**src/rtl/hbridge_if.sv**
```systemverilog
// hbridge_if: command inputs and bridge pin outputs of the dual H-bridge driver
// DIR   [1:0] right cmd, [3:2] left cmd (00 coast, 01 fwd, 10 rev, 11 brake)
// duty  PWM duty, EN high for duty/256 of each period
// R_*/L_* bridge IN1/IN2/EN pins; busy high while either channel is in dead time
interface hbridge_if;
  logic [3:0] DIR;
  logic [7:0] duty;
  logic R_IN1, R_IN2, R_EN, L_IN1, L_IN2, L_EN, busy;
  modport master (output DIR, duty, input R_IN1, R_IN2, R_EN, L_IN1, L_IN2, L_EN, busy);
  modport slave (input DIR, duty, output R_IN1, R_IN2, R_EN, L_IN1, L_IN2, L_EN, busy);
endinterface

```
**src/rtl/hbridge_driver.sv**
```systemverilog
// hbridge_driver: two H-bridge channels with dead-time insertion and shared PWM on EN
// clk  system clock, rising edge
// rst  asynchronous active-high reset
// bus  hbridge_if.slave: DIR/duty in, bridge pins and busy out (all registered)
module hbridge_driver #(
  parameter int DEADTIME = 25,
  parameter int PRESCALE = 4
) (
  input  logic      clk,
  input  logic      rst,
  hbridge_if.slave  bus
);
  localparam int CW = DEADTIME > 1 ? $clog2(DEADTIME) : 1;
  localparam int PW = PRESCALE > 1 ? $clog2(PRESCALE) : 1;
  localparam logic [CW-1:0] RELOAD = CW'(DEADTIME - 1);
  localparam logic [PW-1:0] PTOP = PW'(PRESCALE - 1);
  typedef enum logic [1:0] {IDLE, DEAD, DRIVE, BRAKE} state_t;
  logic [3:0] dir_q, dir_d;
  logic [7:0] duty_q, duty_d, pwm_cnt_q, pwm_cnt_d;
  logic [PW-1:0] presc_q, presc_d;
  logic wrap, pwm;
  state_t state_q [2];
  state_t state_d [2];
  logic [1:0] cur_q [2];
  logic [1:0] cur_d [2];
  logic [1:0] cmd [2];
  logic [CW-1:0] cnt_q [2];
  logic [CW-1:0] cnt_d [2];
  logic [1:0] in1_q, in1_d, in2_q, in2_d, en_q, en_d;
  logic busy_q, busy_d;
  // duty only reloads at the 255->0 wrap so a period never mixes two widths
  always_comb begin
    dir_d = bus.DIR;
    wrap = presc_q == PTOP;
    presc_d = wrap ? '0 : presc_q + 1'b1;
    pwm_cnt_d = pwm_cnt_q + 8'(wrap);
    duty_d = (wrap && pwm_cnt_q == 8'hff) ? bus.duty : duty_q;
    pwm = pwm_cnt_q < duty_q;
  end
  // index 0 = right (DIR[1:0]), index 1 = left (DIR[3:2]); outputs follow the next state
  always_comb begin
    in1_d = '0;
    in2_d = '0;
    en_d = '0;
    for (int c = 0; c < 2; c++) begin
      cmd[c] = dir_q[2*c +: 2];
      state_d[c] = state_q[c];
      cur_d[c] = cur_q[c];
      cnt_d[c] = cnt_q[c];
      case (state_q[c])
        IDLE:
          if (cmd[c] != 2'b00) begin
            state_d[c] = DEAD;
            cnt_d[c] = RELOAD;
            cur_d[c] = cmd[c];
          end
        DEAD:
          if (cmd[c] == 2'b00) state_d[c] = IDLE;
          else if (cmd[c] != cur_q[c]) begin
            cur_d[c] = cmd[c];
            cnt_d[c] = RELOAD;
          end
          else if (cnt_q[c] == '0) state_d[c] = (cur_q[c] == 2'b11) ? BRAKE : DRIVE;
          else cnt_d[c] = cnt_q[c] - 1'b1;
        default:
          if (cmd[c] == 2'b00) state_d[c] = IDLE;
          else if (cmd[c] != cur_q[c]) begin
            state_d[c] = DEAD;
            cnt_d[c] = RELOAD;
            cur_d[c] = cmd[c];
          end
      endcase
      in1_d[c] = state_d[c] == BRAKE || (state_d[c] == DRIVE && cur_d[c] == 2'b01);
      in2_d[c] = state_d[c] == BRAKE || (state_d[c] == DRIVE && cur_d[c] == 2'b10);
      en_d[c] = state_d[c] == BRAKE || (state_d[c] == DRIVE && pwm);
    end
    busy_d = state_d[0] == DEAD || state_d[1] == DEAD;
  end
  always_ff @(posedge clk or posedge rst) begin
    if (rst) begin
      dir_q <= '0;
      duty_q <= '0;
      pwm_cnt_q <= '0;
      presc_q <= '0;
      in1_q <= '0;
      in2_q <= '0;
      en_q <= '0;
      busy_q <= 1'b0;
      for (int c = 0; c < 2; c++) begin
        state_q[c] <= IDLE;
        cur_q[c] <= '0;
        cnt_q[c] <= '0;
      end
    end else begin
      dir_q <= dir_d;
      duty_q <= duty_d;
      pwm_cnt_q <= pwm_cnt_d;
      presc_q <= presc_d;
      in1_q <= in1_d;
      in2_q <= in2_d;
      en_q <= en_d;
      busy_q <= busy_d;
      for (int c = 0; c < 2; c++) begin
        state_q[c] <= state_d[c];
        cur_q[c] <= cur_d[c];
        cnt_q[c] <= cnt_d[c];
      end
    end
  end
  assign bus.R_IN1 = in1_q[0];
  assign bus.R_IN2 = in2_q[0];
  assign bus.R_EN = en_q[0];
  assign bus.L_IN1 = in1_q[1];
  assign bus.L_IN2 = in2_q[1];
  assign bus.L_EN = en_q[1];
  assign bus.busy = busy_q;
endmodule

```
**src/flat_wrapper.sv**
```systemverilog
// flat-port wrapper written by rule: the top's interface ports become plain ports
module hbridge_driver_flat 
#(
  parameter int DEADTIME = 25,
  parameter int PRESCALE = 4
)
  (clk, rst, bus_DIR, bus_duty, bus_R_IN1, bus_R_IN2, bus_R_EN, bus_L_IN1, bus_L_IN2, bus_L_EN, bus_busy);
  hbridge_if bus_i ();
  input  logic clk;
  input  logic rst;
  input wire logic [$bits(bus_i.DIR)-1:0] bus_DIR;
  input wire logic [$bits(bus_i.duty)-1:0] bus_duty;
  output wire logic [$bits(bus_i.R_IN1)-1:0] bus_R_IN1;
  output wire logic [$bits(bus_i.R_IN2)-1:0] bus_R_IN2;
  output wire logic [$bits(bus_i.R_EN)-1:0] bus_R_EN;
  output wire logic [$bits(bus_i.L_IN1)-1:0] bus_L_IN1;
  output wire logic [$bits(bus_i.L_IN2)-1:0] bus_L_IN2;
  output wire logic [$bits(bus_i.L_EN)-1:0] bus_L_EN;
  output wire logic [$bits(bus_i.busy)-1:0] bus_busy;
  assign bus_i.DIR = bus_DIR;
  assign bus_i.duty = bus_duty;
  assign bus_R_IN1 = bus_i.R_IN1;
  assign bus_R_IN2 = bus_i.R_IN2;
  assign bus_R_EN = bus_i.R_EN;
  assign bus_L_IN1 = bus_i.L_IN1;
  assign bus_L_IN2 = bus_i.L_IN2;
  assign bus_L_EN = bus_i.L_EN;
  assign bus_busy = bus_i.busy;
  hbridge_driver #(.DEADTIME(DEADTIME), .PRESCALE(PRESCALE)) u_core (.clk(clk), .rst(rst), .bus(bus_i));
endmodule
```
**config.mk**
```make
export PLATFORM = ihp-sg13g2
export DESIGN_NAME = hbridge_driver_flat
export DESIGN_NICKNAME = d
export VERILOG_FILES = /design/src/rtl/hbridge_if.sv /design/src/rtl/hbridge_driver.sv /design/src/flat_wrapper.sv
export SDC_FILE = /design/constraint.sdc
export NUM_CORES = 1
export LEC_CHECK = 0
export BUFFER_PORTS_ARGS = -buffer_cell sg13g2_buf_2
export CAP_MARGIN = 20
export CORE_MARGIN = 20
export CORE_UTILIZATION = 60
export DETAILED_ROUTE_END_ITERATION = 8
export GPL_TIMING_DRIVEN = 0
export PLACE_DENSITY_LB_ADDON = 0.15
export SLEW_MARGIN = 20
export SYNTH_ARGS = -nofsm -noshare
export SYNTH_HDL_FRONTEND = slang
export SYNTH_SLANG_ARGS = --single-unit
export TNS_END_PERCENT = 100
```
**constraint.sdc**
```tcl
create_clock -name clk -period 2.2 [get_ports clk]
set_input_delay 0.22 -clock clk [delete_from_list [all_inputs] [get_ports clk]]
set_output_delay 0.22 -clock clk [all_outputs]
set_load 0.02 [all_outputs]
```
**ihp-sg13g2_excerpts/config.mk**
```make
# Excerpt of ihp-sg13g2/config.mk
# A value set with ?= is a default, which the design's own settings replace.
export DONT_USE_CELLS += \
sg13g2_lgcp_1 \
sg13g2_sighold \
sg13g2_slgcp_1 \
sg13g2_dfrbp_2
export IO_PLACER_V ?= Metal2
export IO_PLACER_H ?= Metal3
export CORE_MARGIN ?= 17.5
export PLACE_DENSITY ?= 0.65
export MIN_ROUTING_LAYER    ?= Metal2
export MAX_ROUTING_LAYER    ?= Metal5
```
**ihp-sg13g2_excerpts/tech.lef**
```lef
# Excerpt of ihp-sg13g2/lef/sg13g2_tech.lef
LAYER Metal2
  TYPE ROUTING ;
  DIRECTION VERTICAL ;
  PITCH 0.48 ;
  WIDTH 0.20 ;
END Metal2
LAYER Metal3
  TYPE ROUTING ;
  DIRECTION HORIZONTAL ;
  PITCH 0.42 ;
  WIDTH 0.20 ;
END Metal3
LAYER Metal4
  TYPE ROUTING ;
  DIRECTION VERTICAL ;
  PITCH 0.48 ;
  WIDTH 0.20 ;
END Metal4
LAYER Metal5
  TYPE ROUTING ;
  DIRECTION HORIZONTAL ;
  PITCH 0.42 ;
  WIDTH 0.20 ;
END Metal5
# Excerpt of ihp-sg13g2/lef/sg13g2_stdcell.lef
SITE CoreSite
  CLASS CORE ;
  SIZE 0.48 BY 3.78 ;
END CoreSite
```
**ihp-sg13g2_excerpts/setRC.tcl**
```tcl
# Excerpt of ihp-sg13g2/setRC.tcl
# kohm/um and pF/um, for estimates until the routed wires are extracted.
set_layer_rc -layer Metal2 -resistance 2.53519E-03 -capacitance 1.69121E-04
set_layer_rc -layer Metal3 -resistance 1.54329E-03 -capacitance 1.82832E-04
set_layer_rc -layer Metal4 -resistance 6.31424E-04 -capacitance 1.66454E-04
set_layer_rc -layer Metal5 -resistance 6.84051E-04 -capacitance 8.57431E-05
set_wire_rc -signal -resistance 2.07259E-03 -capacitance 1.73072E-04
set_wire_rc -clock -resistance 2.48603E-03 -capacitance 1.44812E-04
```
**ihp-sg13g2_excerpts/cells.lib**
```liberty
/* An excerpt, not the whole library; the values are those that the flow read. Cells: for some kinds
   of gate, the type with the most instances after synthesis (run 1). It also covers part of the
   worst setup path after layout (run 1). Delay tables are given for some arcs of that path, cut to
   the rows and columns near its slews and loads. Everything else is left out. */
/* ihp-sg13g2/lib/sg13g2_stdcell_typ_1p20V_25C.lib */
library (sg13g2_stdcell_typ_1p20V_25C) {
  delay_model : table_lookup;
  capacitive_load_unit (1,pf);
  leakage_power_unit : "1pW";
  time_unit : "1ns";
  voltage_unit : "1V";
  nom_temperature : 25;
  nom_voltage : 1.2;
  operating_conditions (sg13g2_stdcell_typ_1p20V_25C) {
    process : 1;
    temperature : 25;
    voltage : 1.2;
  }
  lu_table_template (TIMING_DELAY_7x7ds1) {
    variable_1 : input_net_transition;
    variable_2 : total_output_net_capacitance;
  }
  cell (sg13g2_a21oi_1) {
    area : 9.072;
    cell_leakage_power : 114.477;
    pin (Y) {
      direction : "output";
      function : "!((A1*A2)+B1)";
      max_capacitance : 0.3;
    }
    pin (A1) {
      direction : "input";
      capacitance : 0.00301392;
      rise_capacitance : 0.00298592;
      fall_capacitance : 0.00304192;
    }
    pin (A2) {
      direction : "input";
      capacitance : 0.00304949;
      rise_capacitance : 0.00309582;
      fall_capacitance : 0.00300316;
    }
    pin (B1) {
      direction : "input";
      capacitance : 0.00287829;
      rise_capacitance : 0.0029488;
      fall_capacitance : 0.00280779;
    }
  }
  cell (sg13g2_and4_1) {
    area : 14.5152;
    pin (X) {
      direction : "output";
      function : "(A*B*C*D)";
      max_capacitance : 0.3;
      timing () {
        related_pin : "D";
        timing_sense : positive_unate;
        timing_type : combinational;
        cell_rise (TIMING_DELAY_7x7ds1) {
          index_1 ("0.174, 0.3294");
          index_2 ("0.001, 0.0234, 0.039");
          values ( \
            "0.188147, 0.272422, 0.317811", \
            "0.219707, 0.306693, 0.352879" \
          );
        }
      }
    }
    pin (A) {
      direction : "input";
      capacitance : 0.00236977;
      rise_capacitance : 0.0023564;
      fall_capacitance : 0.00238314;
    }
    pin (B) {
      direction : "input";
      capacitance : 0.00249579;
      rise_capacitance : 0.00253026;
      fall_capacitance : 0.00246131;
    }
    pin (C) {
      direction : "input";
      capacitance : 0.00249119;
      rise_capacitance : 0.00253497;
      fall_capacitance : 0.00244741;
    }
    pin (D) {
      direction : "input";
      capacitance : 0.00249915;
      rise_capacitance : 0.00255237;
      fall_capacitance : 0.00244592;
    }
  }
  cell (sg13g2_dfrbpq_1) {
    area : 48.9888;
    cell_leakage_power : 510.516;
    pin (Q) {
      direction : "output";
      function : "IQ";
      max_capacitance : 0.3;
      timing () {
        related_pin : "CLK";
        timing_sense : non_unate;
        timing_type : rising_edge;
        cell_rise (TIMING_DELAY_7x7ds1) {
          index_1 ("0.0186, 0.0966");
          index_2 ("0.001, 0.0234");
          values ( \
            "0.156312, 0.221556", \
            "0.193883, 0.259702" \
          );
        }
      }
    }
    pin (CLK) {
      direction : "input";
      capacitance : 0.00276968;
      rise_capacitance : 0.00296935;
      fall_capacitance : 0.00253673;
    }
    pin (D) {
      direction : "input";
      capacitance : 0.00141962;
      rise_capacitance : 0.00140953;
      fall_capacitance : 0.00142972;
    }
    pin (RESET_B) {
      direction : "input";
      capacitance : 0.00508666;
      rise_capacitance : 0.00509659;
      fall_capacitance : 0.00507838;
    }
    ff (IQ,IQN) {
      clear : "RESET_B'";
      clocked_on : "CLK";
      next_state : "D";
    }
  }
  cell (sg13g2_inv_1) {
    area : 5.4432;
    cell_leakage_power : 63.0032;
    pin (Y) {
      direction : "output";
      function : "!(A)";
      max_capacitance : 0.3;
    }
    pin (A) {
      direction : "input";
      capacitance : 0.00286745;
      rise_capacitance : 0.0029192;
      fall_capacitance : 0.00281571;
    }
  }
  cell (sg13g2_nand2_2) {
    area : 10.8864;
    pin (Y) {
      direction : "output";
      function : "!(A*B)";
      max_capacitance : 0.6;
      timing () {
        related_pin : "B";
        timing_sense : negative_unate;
        timing_type : combinational;
        cell_fall (TIMING_DELAY_7x7ds1) {
          index_1 ("0.0186, 0.0966");
          index_2 ("0.0468, 0.078");
          values ( \
            "0.133185, 0.199677", \
            "0.170153, 0.237361" \
          );
        }
      }
    }
    pin (A) {
      direction : "input";
      capacitance : 0.00559162;
      rise_capacitance : 0.00568422;
      fall_capacitance : 0.00549903;
    }
    pin (B) {
      direction : "input";
      capacitance : 0.00571313;
      rise_capacitance : 0.00595231;
      fall_capacitance : 0.00547395;
    }
  }
  cell (sg13g2_nor2_1) {
    area : 7.2576;
    cell_leakage_power : 82.9235;
    pin (Y) {
      direction : "output";
      function : "!(A+B)";
      max_capacitance : 0.3;
    }
    pin (A) {
      direction : "input";
      capacitance : 0.00304068;
      rise_capacitance : 0.00301218;
      fall_capacitance : 0.00306918;
    }
    pin (B) {
      direction : "input";
      capacitance : 0.00291906;
      rise_capacitance : 0.00299277;
      fall_capacitance : 0.00284534;
    }
  }
  cell (sg13g2_nor3_2) {
    area : 16.3296;
    pin (Y) {
      direction : "output";
      function : "!(A+B+C)";
      max_capacitance : 0.6;
      timing () {
        related_pin : "C";
        timing_sense : negative_unate;
        timing_type : combinational;
        cell_rise (TIMING_DELAY_7x7ds1) {
          index_1 ("0.174, 0.3294, 0.6408");
          index_2 ("0.001, 0.0468");
          values ( \
            "0.0837911, 0.313448", \
            "0.103388, 0.372808", \
            "0.131708, 0.469908" \
          );
        }
      }
    }
    pin (A) {
      direction : "input";
      capacitance : 0.00575969;
      rise_capacitance : 0.00569391;
      fall_capacitance : 0.00582547;
    }
    pin (B) {
      direction : "input";
      capacitance : 0.0057518;
      rise_capacitance : 0.00575015;
      fall_capacitance : 0.00575344;
    }
    pin (C) {
      direction : "input";
      capacitance : 0.00557185;
      rise_capacitance : 0.00574315;
      fall_capacitance : 0.00540054;
    }
  }
  cell (sg13g2_o21ai_1) {
    area : 9.072;
    cell_leakage_power : 126.64;
    pin (Y) {
      direction : "output";
      function : "!((A1+A2)*B1)";
      max_capacitance : 0.3;
    }
    pin (A1) {
      direction : "input";
      capacitance : 0.00337155;
      rise_capacitance : 0.00346418;
      fall_capacitance : 0.00327892;
    }
    pin (A2) {
      direction : "input";
      capacitance : 0.0033406;
      rise_capacitance : 0.00352754;
      fall_capacitance : 0.00315366;
    }
    pin (B1) {
      direction : "input";
      capacitance : 0.00320963;
      rise_capacitance : 0.00329962;
      fall_capacitance : 0.00311964;
    }
  }
}
```
## The excerpt's cells in the synthesized netlist (run 1)

Instances and area:

| library cell | count | area of all instances (um^2) |
|---|---|---|
| dfrbpq_1 | 47 | 2,302.5 |
| a21oi_1 | 20 | 181.4 |
| inv_1 | 15 | 81.6 |
| o21ai_1 | 14 | 127.0 |
| nor2_1 | 12 | 87.1 |
| nor3_2 | 1 | 16.3 |
| and4_1 | 1 | 14.5 |
| nand2_2 | 1 | 10.9 |
| types not in the excerpt (18) | 96 | 1,094.0 |
| total | 207 | 3,915.4 |

## Worst setup path after layout (run 1), arc by arc

Extracted parasitics: loads include the wires, and delays are computed at the effective capacitance, not at the whole load.

| start of the path | value |
|---|---|
| path kind | flip-flop to flip-flop |
| clock arrival at the launching flip-flop | 0.2216 ns |

Arc by arc:

| library cell | pins | edges | input wire delay (ns) | input transition (ns) | fanout | load (pF) | arc delay (ns) |
|---|---|---|---|---|---|---|---|
| dfrbpq_1 | CLK->Q | rise->rise | 0.0000 | 0.0444 | 4 | 0.0194 | 0.2223 |
| nand4_1 | B->Y | rise->fall | 0.0001 | 0.0860 | 3 | 0.0188 | 0.2390 |
| nor3_2 | C->Y | fall->rise | 0.0004 | 0.2346 | 4 | 0.0226 | 0.2069 |
| and4_1 | D->X | rise->rise | 0.0002 | 0.1945 | 2 | 0.0131 | 0.2380 |
| nand2_2 | B->Y | rise->fall | 0.0001 | 0.0771 | 8 | 0.0517 | 0.1707 |
| mux2_1 | S->X | fall->rise | 0.0003 | 0.1650 | 1 | 0.0036 | 0.1754 |

| end of the path | value |
|---|---|
| data arrival time | 1.4750 ns |
| required time | 2.3064 ns |
| path slack | 0.8314 ns |

==> results.txt, run 1 <==
The routed wire length is 5.645 mm. The final worst slack is 0.8314 ns. The hold violation count in the final report came out at 0. Global routing finished with a remaining overflow of 0.

The flow ran to the end, and the final reports show no timing, DRC or antenna violations. The post-synthesis cell type count came out at 26. Entering global routing, the biggest net connects 9 pins. 21 I/O pins were placed. STA classifies the critical path startpoint as a flip-flop.

The clock input transition at the sequential cells of the worst setup and hold paths came out at 0.04 ns. The number of port buffers came out at 20. The sequential cell fraction of total power came out at 0.734. The required time at the endpoint of the critical path came out at approximately 2.3 ns. The aggregate negative setup slack came out at 0 ns.

The critical path launch point is u_core.pwm_cnt_q[1]. The average wire per standard cell came out at approximately 23 um. The end point of the most critical hold path is u_core.dir_q[0]. The number of nets handed over by synthesis was about 220. The cell with the largest stage delay on the worst path is nand4_1. The endpoint type of the worst setup path is a flip-flop. For this run, the detailed router's first-pass iteration total came to 4. In the layout the commonest cells are 47 x dfrbpq_1, 20 x a21oi_1, 20 x buf_2, 17 x a21o_1, 16 x inv_1. In this run the most used layer during global routing was Metal2. Setup repair after global routing left no endpoint under its margin. The power spent charging and discharging nets is roughly 0.00025 W. Of the cells placed in the final design, the portion with a size suffix greater than 1 is 0.1255.

In this run the remaining antenna-violating nets after routing total 0. Once detailed placement completed, the half-perimeter wirelength came to between 4 and 5 mm. The worst pin sits at a relative slew slack of 0.8278. The measured slew at the worst slew-check pin came out at 0.4317 ns. The portion of total power attributed to combinational logic is 0.066. The final worst hold slack came out at 0.08183 ns.

The clock skew is ~0.0046 ns. The maximum VDD drop came out at 4544 uV. In this run the post-CTS setup repair buffer count came out at 0. Dividing the final minimum period by the clock period gives 0.6221. The shortest period the worst path allows came out at around 1.4 ns. Static timing analysis puts the maximum clock frequency at between 700 and 800 MHz. The Metal2 usage in global routing came out at 0.1543. In this run the critical register-to-register path is launched from u_core.pwm_cnt_q[1]. The number of antenna violations at the first check in global routing is 0. The final core utilization is 0.7105.

The per-instance average area after synthesis came out at 18.92 um2. The internal power of the cells totals between 0.001 and 0.0015 W. The tree is rooted in a buf_4. For this run, the register share of the synthesized area comes to 0.5881.

The path type of the worst setup path is reg -> reg. Detailed routing placed a total of around 120 um of wire on Metal4. The kind of cell with the highest combined delay along the critical path is simple AND/OR/NAND/NOR gates. The floorplan core area is roughly 0.0061 mm2. The filler cell count in the final layout came out at 250. The switching portion of total power came out at 0.1558. The Metal3 global-route usage came out at 0.08456. The share of total power dissipated in the clock network is 0.200.

After detailed routing, the number of vias per cell comes to around 6.4. The Metal2 layer wirelength in the final routing is between 3 and 4 mm. The cell count after synthesis is a little over 200.

The max-slew violation count came to 0. For this run, global-route usage on Metal4 was measured as 0. The min-delay analysis places its worst path in the category in -> reg. For this run, the slowest stage of the critical path takes around 0.24 ns.

The number of clock buffers inserted by TritonCTS is 9. The post-placement setup slack is 0.8463 ns. For this run, design rule violations remaining after detail routing come to 0.

The area growth from synthesis to layout is 9.963%. The overall die width came out at 120.8 um. The violation count after the first detailed-routing iteration came out at between 100 and 150. The cell row count is 20.

The number of endpoints failing setup at the final stage came out at 0. Walking the worst path, the cells encountered are nand4_1, nor3_2, and4_1, nand2_2, mux2_1. The post-synthesis register bit count came out at 47. The number of buffers and inverters on the critical path is 0. The count of hold buffers inserted by post-cts repair came out at 0.

The length of routed Metal3 wiring came out at 2.389 mm. In the final design database the tool counted about 260 nets. The post-synth design cell area is ~0.0039 mm2. The aggregate global-route resource usage came out at 0.05749. The die height is between 100 and 150 um. The global placement routability congestion came out at about 0.49. The startpoint of the tightest hold check path is bus_DIR[0]. Across all register-to-register paths, the minimum setup slack is ~0.83 ns. The endpoint identified for the worst register-to-register timing path is u_core.duty_q[7]. The tool flagged a number of max-cap violations equal to 0. The critical path data arrival time is 1.47 ns. The count of warnings emitted by yosys is 1. For this floorplan the total number of well-tap instances is 0. The number of gates resized after CTS was 0. The via count of the routed design is between 1,500 and 2,000. The level count of the clock H-tree is 3. The TritonCTS clock tree is built. The die covers 0.01459 mm2.

The maximum buffer depth of the clock tree came out at 2. The logic depth of the worst register-to-register path came out at 5. Leaving out fill and tap cells, the most frequent cell in the layout is dfrbpq_1.

The global-route wire length before repair is 9.230 mm. CTS saw 47 sinks. The number of antenna diodes in the final layout is 0. Summed over all cells, the static leakage comes to 139.7 nW. In this run the worst path has a maximum fanout of 8.

The total power per unit cell area is ~380 mW/mm2. The number of global-route vias before repair is about 1,600. The most frequently used flop master after synthesis is dfrbpq_1. For this configuration, the core starts out at a cell density of 0.6461. Counting instances, the worst hold path has a depth of 1. For the worst-skew pair, the clock arrives at the later sink with an insertion delay of 0.22 ns. The max-fanout violation count is 0.
==> flip-flops by register name, summed over array words and instances (netlist names) <==
register          cells
u_core.in1_q          2
u_core.en_q           2
u_core.pwm_cnt_q      8
u_core.state_q        4
u_core.presc_q        2
u_core.duty_q         8
u_core.dir_q          4
u_core.in2_q          2
u_core.cnt_q         10
u_core.cur_q          4
u_core.bus.busy       1
==> layer usage <==
| metal | part of all wire | vias up |
|---|---|---|
| Metal5 | 0 | - |
| Metal4 | 0.021 | 0 |
| Metal3 | 0.42 | 34 |
| Metal2 | 0.56 | 700 |
| Metal1 | - | 838 |
==> area by class of cell <==
| class | instances | area [um2] | share of cell area |
|---|---|---|---|
| Sequential cell | 47 | 2302 | 0.5348 |
| Multi-Input combinational cell | 143 | 1517 | 0.3523 |
| Timing Repair Buffer | 30 | 254.0 | 0.05900 |
| Clock buffer | 9 | 130.6 | 0.03034 |
| Inverter | 15 | 81.65 | 0.01896 |
| Buffer | 2 | 14.52 | 0.003371 |
| Clock inverter | 1 | 5.443 | 0.001264 |
==> cell usage after synthesis (2+ instances only) <==
cell type,instances,area (um2)
a21o_1,17,215.9
a21oi_1,20,181.4
a22oi_1,2,21.70
and2_1,2,18.14
buf_1,2,14.52
dfrbpq_1,47,2302
inv_1,15,81.65
mux2_1,8,145.2
nand2_1,7,50.80
nand2b_1,10,90.72
nand3_1,3,27.22
nor2_1,12,87.09
nor2b_1,7,63.50
nor3_1,3,27.22
nor4_1,9,97.98
o21ai_1,14,127.0
or2_1,8,72.58
or3_1,4,50.80
xnor2_1,6,87.09
xor2_1,5,72.58
==> metrics by stage <==
step | area, um2 | total power, W | std cells
2_1_floorplan | 3915 | 0.001277 | 207
3_3_place_gp | 4097 | 0.001299 | 227
3_5_place_dp | 4169 | 0.001309 | 237
4_1_cts | 4306 | 0.001632 | 247
5_1_grt | 4306 | 0.001673 | 247
6_report | 4306 | 0.001623 | 247
==> cell families after synthesis <==
kind of cell    after synthesis  share of synthesized area
simple gates                 70                     0.1664
compound gates               54                     0.1432
flops                        47                     0.5881
buf+inv                      17                    0.02456
xor+xnor                     11                    0.04078
mux                           8                    0.03707
==> worst max-delay path by stage <==
stage,depth (start not counted),slack (ns),endpoint
3_5_place_dp,5,0.85,u_core.duty_q[5]
2_1_floorplan,1,0.95,u_core.bus.busy
3_3_place_gp,2,0.65,u_core.duty_q[5]
5_1_grt,5,0.76,u_core.duty_q[5]
6_report,5,0.83,u_core.duty_q[7]
4_1_cts,5,0.82,u_core.duty_q[5]
==> power groups by stage <==
| stage | Combinational [W] | Sequential (W) | Clock, W |
|---|---|---|---|
| after floorplan | 0.0000777 | 0.00120 | 0 |
| after global placement | 0.0000957 | 0.00120 | 0 |
| after detailed placement | 0.000105 | 0.00120 | 0 |
| after CTS | 0.000106 | 0.00119 | 0.000336 |
| after global routing | 0.000117 | 0.00119 | 0.000363 |
| final | 0.000107 | 0.00119 | 0.000325 |
==> worst reg2reg max path: stages (launching register included) <==
cell	delay, ns
dfrbpq_1	0.22
nand4_1	0.24
nor3_2	0.21
and4_1	0.24
nand2_2	0.17
mux2_1	0.18
Power figures use the tool's default switching activity.
==> run 2: changes to the inputs <==
--- a/config.mk
+++ b/config.mk
@@ -8,7 +8,7 @@
 export BUFFER_PORTS_ARGS = -buffer_cell sg13g2_buf_2
 export CAP_MARGIN = 20
 export CORE_MARGIN = 20
-export CORE_UTILIZATION = 60
+export CORE_UTILIZATION = 58
 export DETAILED_ROUTE_END_ITERATION = 8
 export GPL_TIMING_DRIVEN = 0
 export PLACE_DENSITY_LB_ADDON = 0.15
==> constraint.sdc (replaced) <==
create_clock -name clk -period 1.3 [get_ports clk]
set_input_delay 0.13 -clock clk [delete_from_list [all_inputs] [get_ports clk]]
set_output_delay 0.13 -clock clk [all_outputs]
set_load 0.02 [all_outputs]
==> results.txt, run 2 (synthesized netlist as in run 1, its figures left out) <==
In this run the static leakage power is 152.0 nW. The detailed router placed 1,583 vias in this run. The max-slew violation count is 0.

Of the total power, the clock network draws 0.198. The aggregate negative setup slack is 0 ns. The top fanout value on the critical path came out at 6. The portion of total power attributed to combinational logic came out at 0.070.

u_core.cnt_q holds more flip-flops than any other register. The achievable frequency is 818.6 MHz. For this design, the slowest cell found on the critical path is dfrbpq_1.

The cell area after placement is around 0.0042 mm2. Summed over all nets, wire length on Metal3 after detailed routing comes to 2.337 mm. The number of nets in the finished design came out at about 270. The post-route fraction of the period consumed by the critical path came out at 0.9396. The cell row count came out at 21. The number of antenna violations at the first check in global routing came out at 0. After the first detailed-routing iteration, the DRC count stood at 60.

The max-fanout violation count is 0. The first global-routing pass estimated a little over 9 mm of wire. The path class of the tightest hold or removal check is in -> reg.

The hold violation count in the final report came out at 0. The number of global-route vias before repair came to approximately 1,600. Buffers placed on the I/O ports in this run total 20. The final core utilization came out at 0.6888. Excluding fillers, the count of instances in the completed layout stands at approximately 260.

The routed wire length on Metal4 came out at just over 90 um. The ratio of cells with drive above 1 in the final layout came out at 0.1479. The internal power consumption is between 0.002 and 0.0025 W.

The post-DP HPWL came out at 4.322 mm. The overall die width is 122.2 um. The cell sitting at the root of the clock tree is a buf_4. The number of remaining DRC errors is 0. The worst relative slew slack is 0.9097. The average wire per standard cell is between 20 and 25 um. The Metal2 layer wirelength in the final routing is between 3 and 4 mm. For this design the ratio of total power to cell area is a little over 600 mW/mm2. Global routing finished with a remaining overflow of 0. The area growth from synthesis to layout is 13.95%. For this design, the sink count on the clock tree is 47. The switching portion of total power is 0.1568. The launching element type of the critical path is a flip-flop. The measured slew at the worst slew-check pin is 0.2264 ns. In this run, CTS created clock tree buffers numbering 9.

On the worst path, the slowest cell contributes a delay of around 0.22 ns. The run finished with clean final reports. The aggregate global-route resource usage is 0.05585. The floorplan step defined a die boundary enclosing 0.01492 mm2.

The maximum VDD drop came out at 3153 uV. The sequential cell fraction of total power came out at 0.731. The number of primary I/O pins came out at 21. The shortest period the worst path allows came out at between 1 and 1.5 ns. The post-placement setup slack is -0.03662 ns. The flip-flop count of the largest register, all copies and words added is 10.

The number of endpoints failing setup at the final stage is 0. The endpoint type of the worst setup path is a flip-flop. The required time at the endpoint of the critical path came out at roughly 1.4 ns. On the final layout, the worst clock skew is 0.002343 ns. Leaving out fill and tap cells, the most frequent cell in the layout is dfrbpq_1.

The number of iterations in the first detailed-routing pass came out at 4. For the worst setup path, the data arrival time is ~1.3 ns. The final worst slack came out at between 0.07 and 0.08 ns. The largest registers in the layout are u_core.cnt_q (10), u_core.duty_q (8), u_core.pwm_cnt_q (8). Summing all non-filler instances in the final layout gives an area of 0.004462 mm2. The post-detailed-route count of antenna-violating nets is 0. The H-tree was split into 3 levels. Clock-pin slew was measured on the worst setup and hold paths at around 0.040 ns. In the layout the commonest cells are 45 x dfrbpq_1, 21 x buf_2, 20 x a21oi_1, 17 x a21o_1. The count of max-cap constraint violations came out at 0.

The routed wire length came out at around 5.8 mm. The repair_antennas step left the layout with diodes totalling 0. The detail-routed via count per cell is ~6.2.

The clock passes through at most 2 buffers. The die height is roughly 120 um. TritonCTS built the clock tree. The global placement routability congestion is ~0.5. The floorplan core area came out at between 0.006 and 0.007 mm2. The power spent charging and discharging nets came out at between 0.0004 and 0.0005 W. Walking the worst path, the cells encountered are nand4_1, buf_2, nor3_2, and4_1, nand2_2, buf_8, mux2_1. The pin count of the biggest net entering global routing is 9. For this configuration, the core starts out at a cell density of 0.6045. At the later pin of the worst-skew pair, clock insertion delay measures 0.22 ns. Counting tap cells, the placed design contains a total of around 240 instances. By startpoint and endpoint, the worst setup path is classified as reg -> reg.

The number of tap cells added at floorplan came out at 0.
-- run 2: worst paths after layout --
path | start | end | slack, ns | cells past startpoint
max in group asynchronous | rst | u_core.cnt_q[6] | 0.64 | 4
worst min-delay path | bus_duty[1] | u_core.duty_q[1] | 0.10 | 2
worst max register to register | u_core.pwm_cnt_q[0] | u_core.duty_q[5] | 0.08 | 7
min in group asynchronous | rst | u_core.cnt_q[8] | 0.37 | 3
worst max-delay path | u_core.pwm_cnt_q[0] | u_core.duty_q[5] | 0.08 | 7
worst min register to register | u_core.presc_q[1] | u_core.presc_q[1] | 0.29 | 1
-- run 2: what timing repair did --
action / CTS / global route
setup endpoints to repair: 8 / 18
hold endpoints to repair: 4 / 0
setup buffers: 1 / 5
hold buffers: 4 / 0
resized for setup: 0 / 5
pin swaps: 1 / 3
-- run 2: power by group through the flow --
| stage | sequential [W] | clock, W | combinational (W) |
|---|---|---|---|
| 2_1_floorplan | 0.00203 | 0 | 0.000131 |
| 3_3_place_gp | 0.00204 | 0 | 0.000162 |
| 3_5_place_dp | 0.00204 | 0 | 0.000181 |
| 4_1_cts | 0.00201 | 0.000571 | 0.000189 |
| 5_1_grt | 0.00202 | 0.000621 | 0.000212 |
| 6_report | 0.00202 | 0.000547 | 0.000194 |
-- run 2: stage by stage --
stage / total power, W / hold WS, ns
6_report: 0.002760 / 0.1004
5_1_grt: 0.002855 / 0.07829
4_1_cts: 0.002774 / 0.08919
3_5_place_dp: 0.002218 / 0.2210
3_3_place_gp: 0.002198 / 0.2210
2_1_floorplan: 0.002161 / 0.1622
-- run 2: worst max-delay path, delay by kind of cell (launching register included) --
| kind | cells | cell delay, ns |
|---|---|---|
| buffers and inverters | 2 | 0.21 |
| muxes | 1 | 0.13 |
| and+or+nand+nor | 4 | 0.54 |
| DFF | 1 | 0.22 |
-- run 2: per-layer routing --
metal | global-route usage | vias up | part of all wire
Metal1 | - | 853 | -
Metal2 | 0.1446 | 716 | 0.58
Metal3 | 0.08589 | 14 | 0.40
Metal4 | 0 | 0 | 0.016
Metal5 | 0 | - | 0
-- run 2: layout make-up --
type                       count  area, um2
multi-input combinational    143       1542
clock inverter                 1      5.443
buffer                         2      14.52
sequential                    47       2306
timing repair buffer          40      381.0
inverter                      15      81.65
clock buffer                   9      130.6
fill                         309       2016
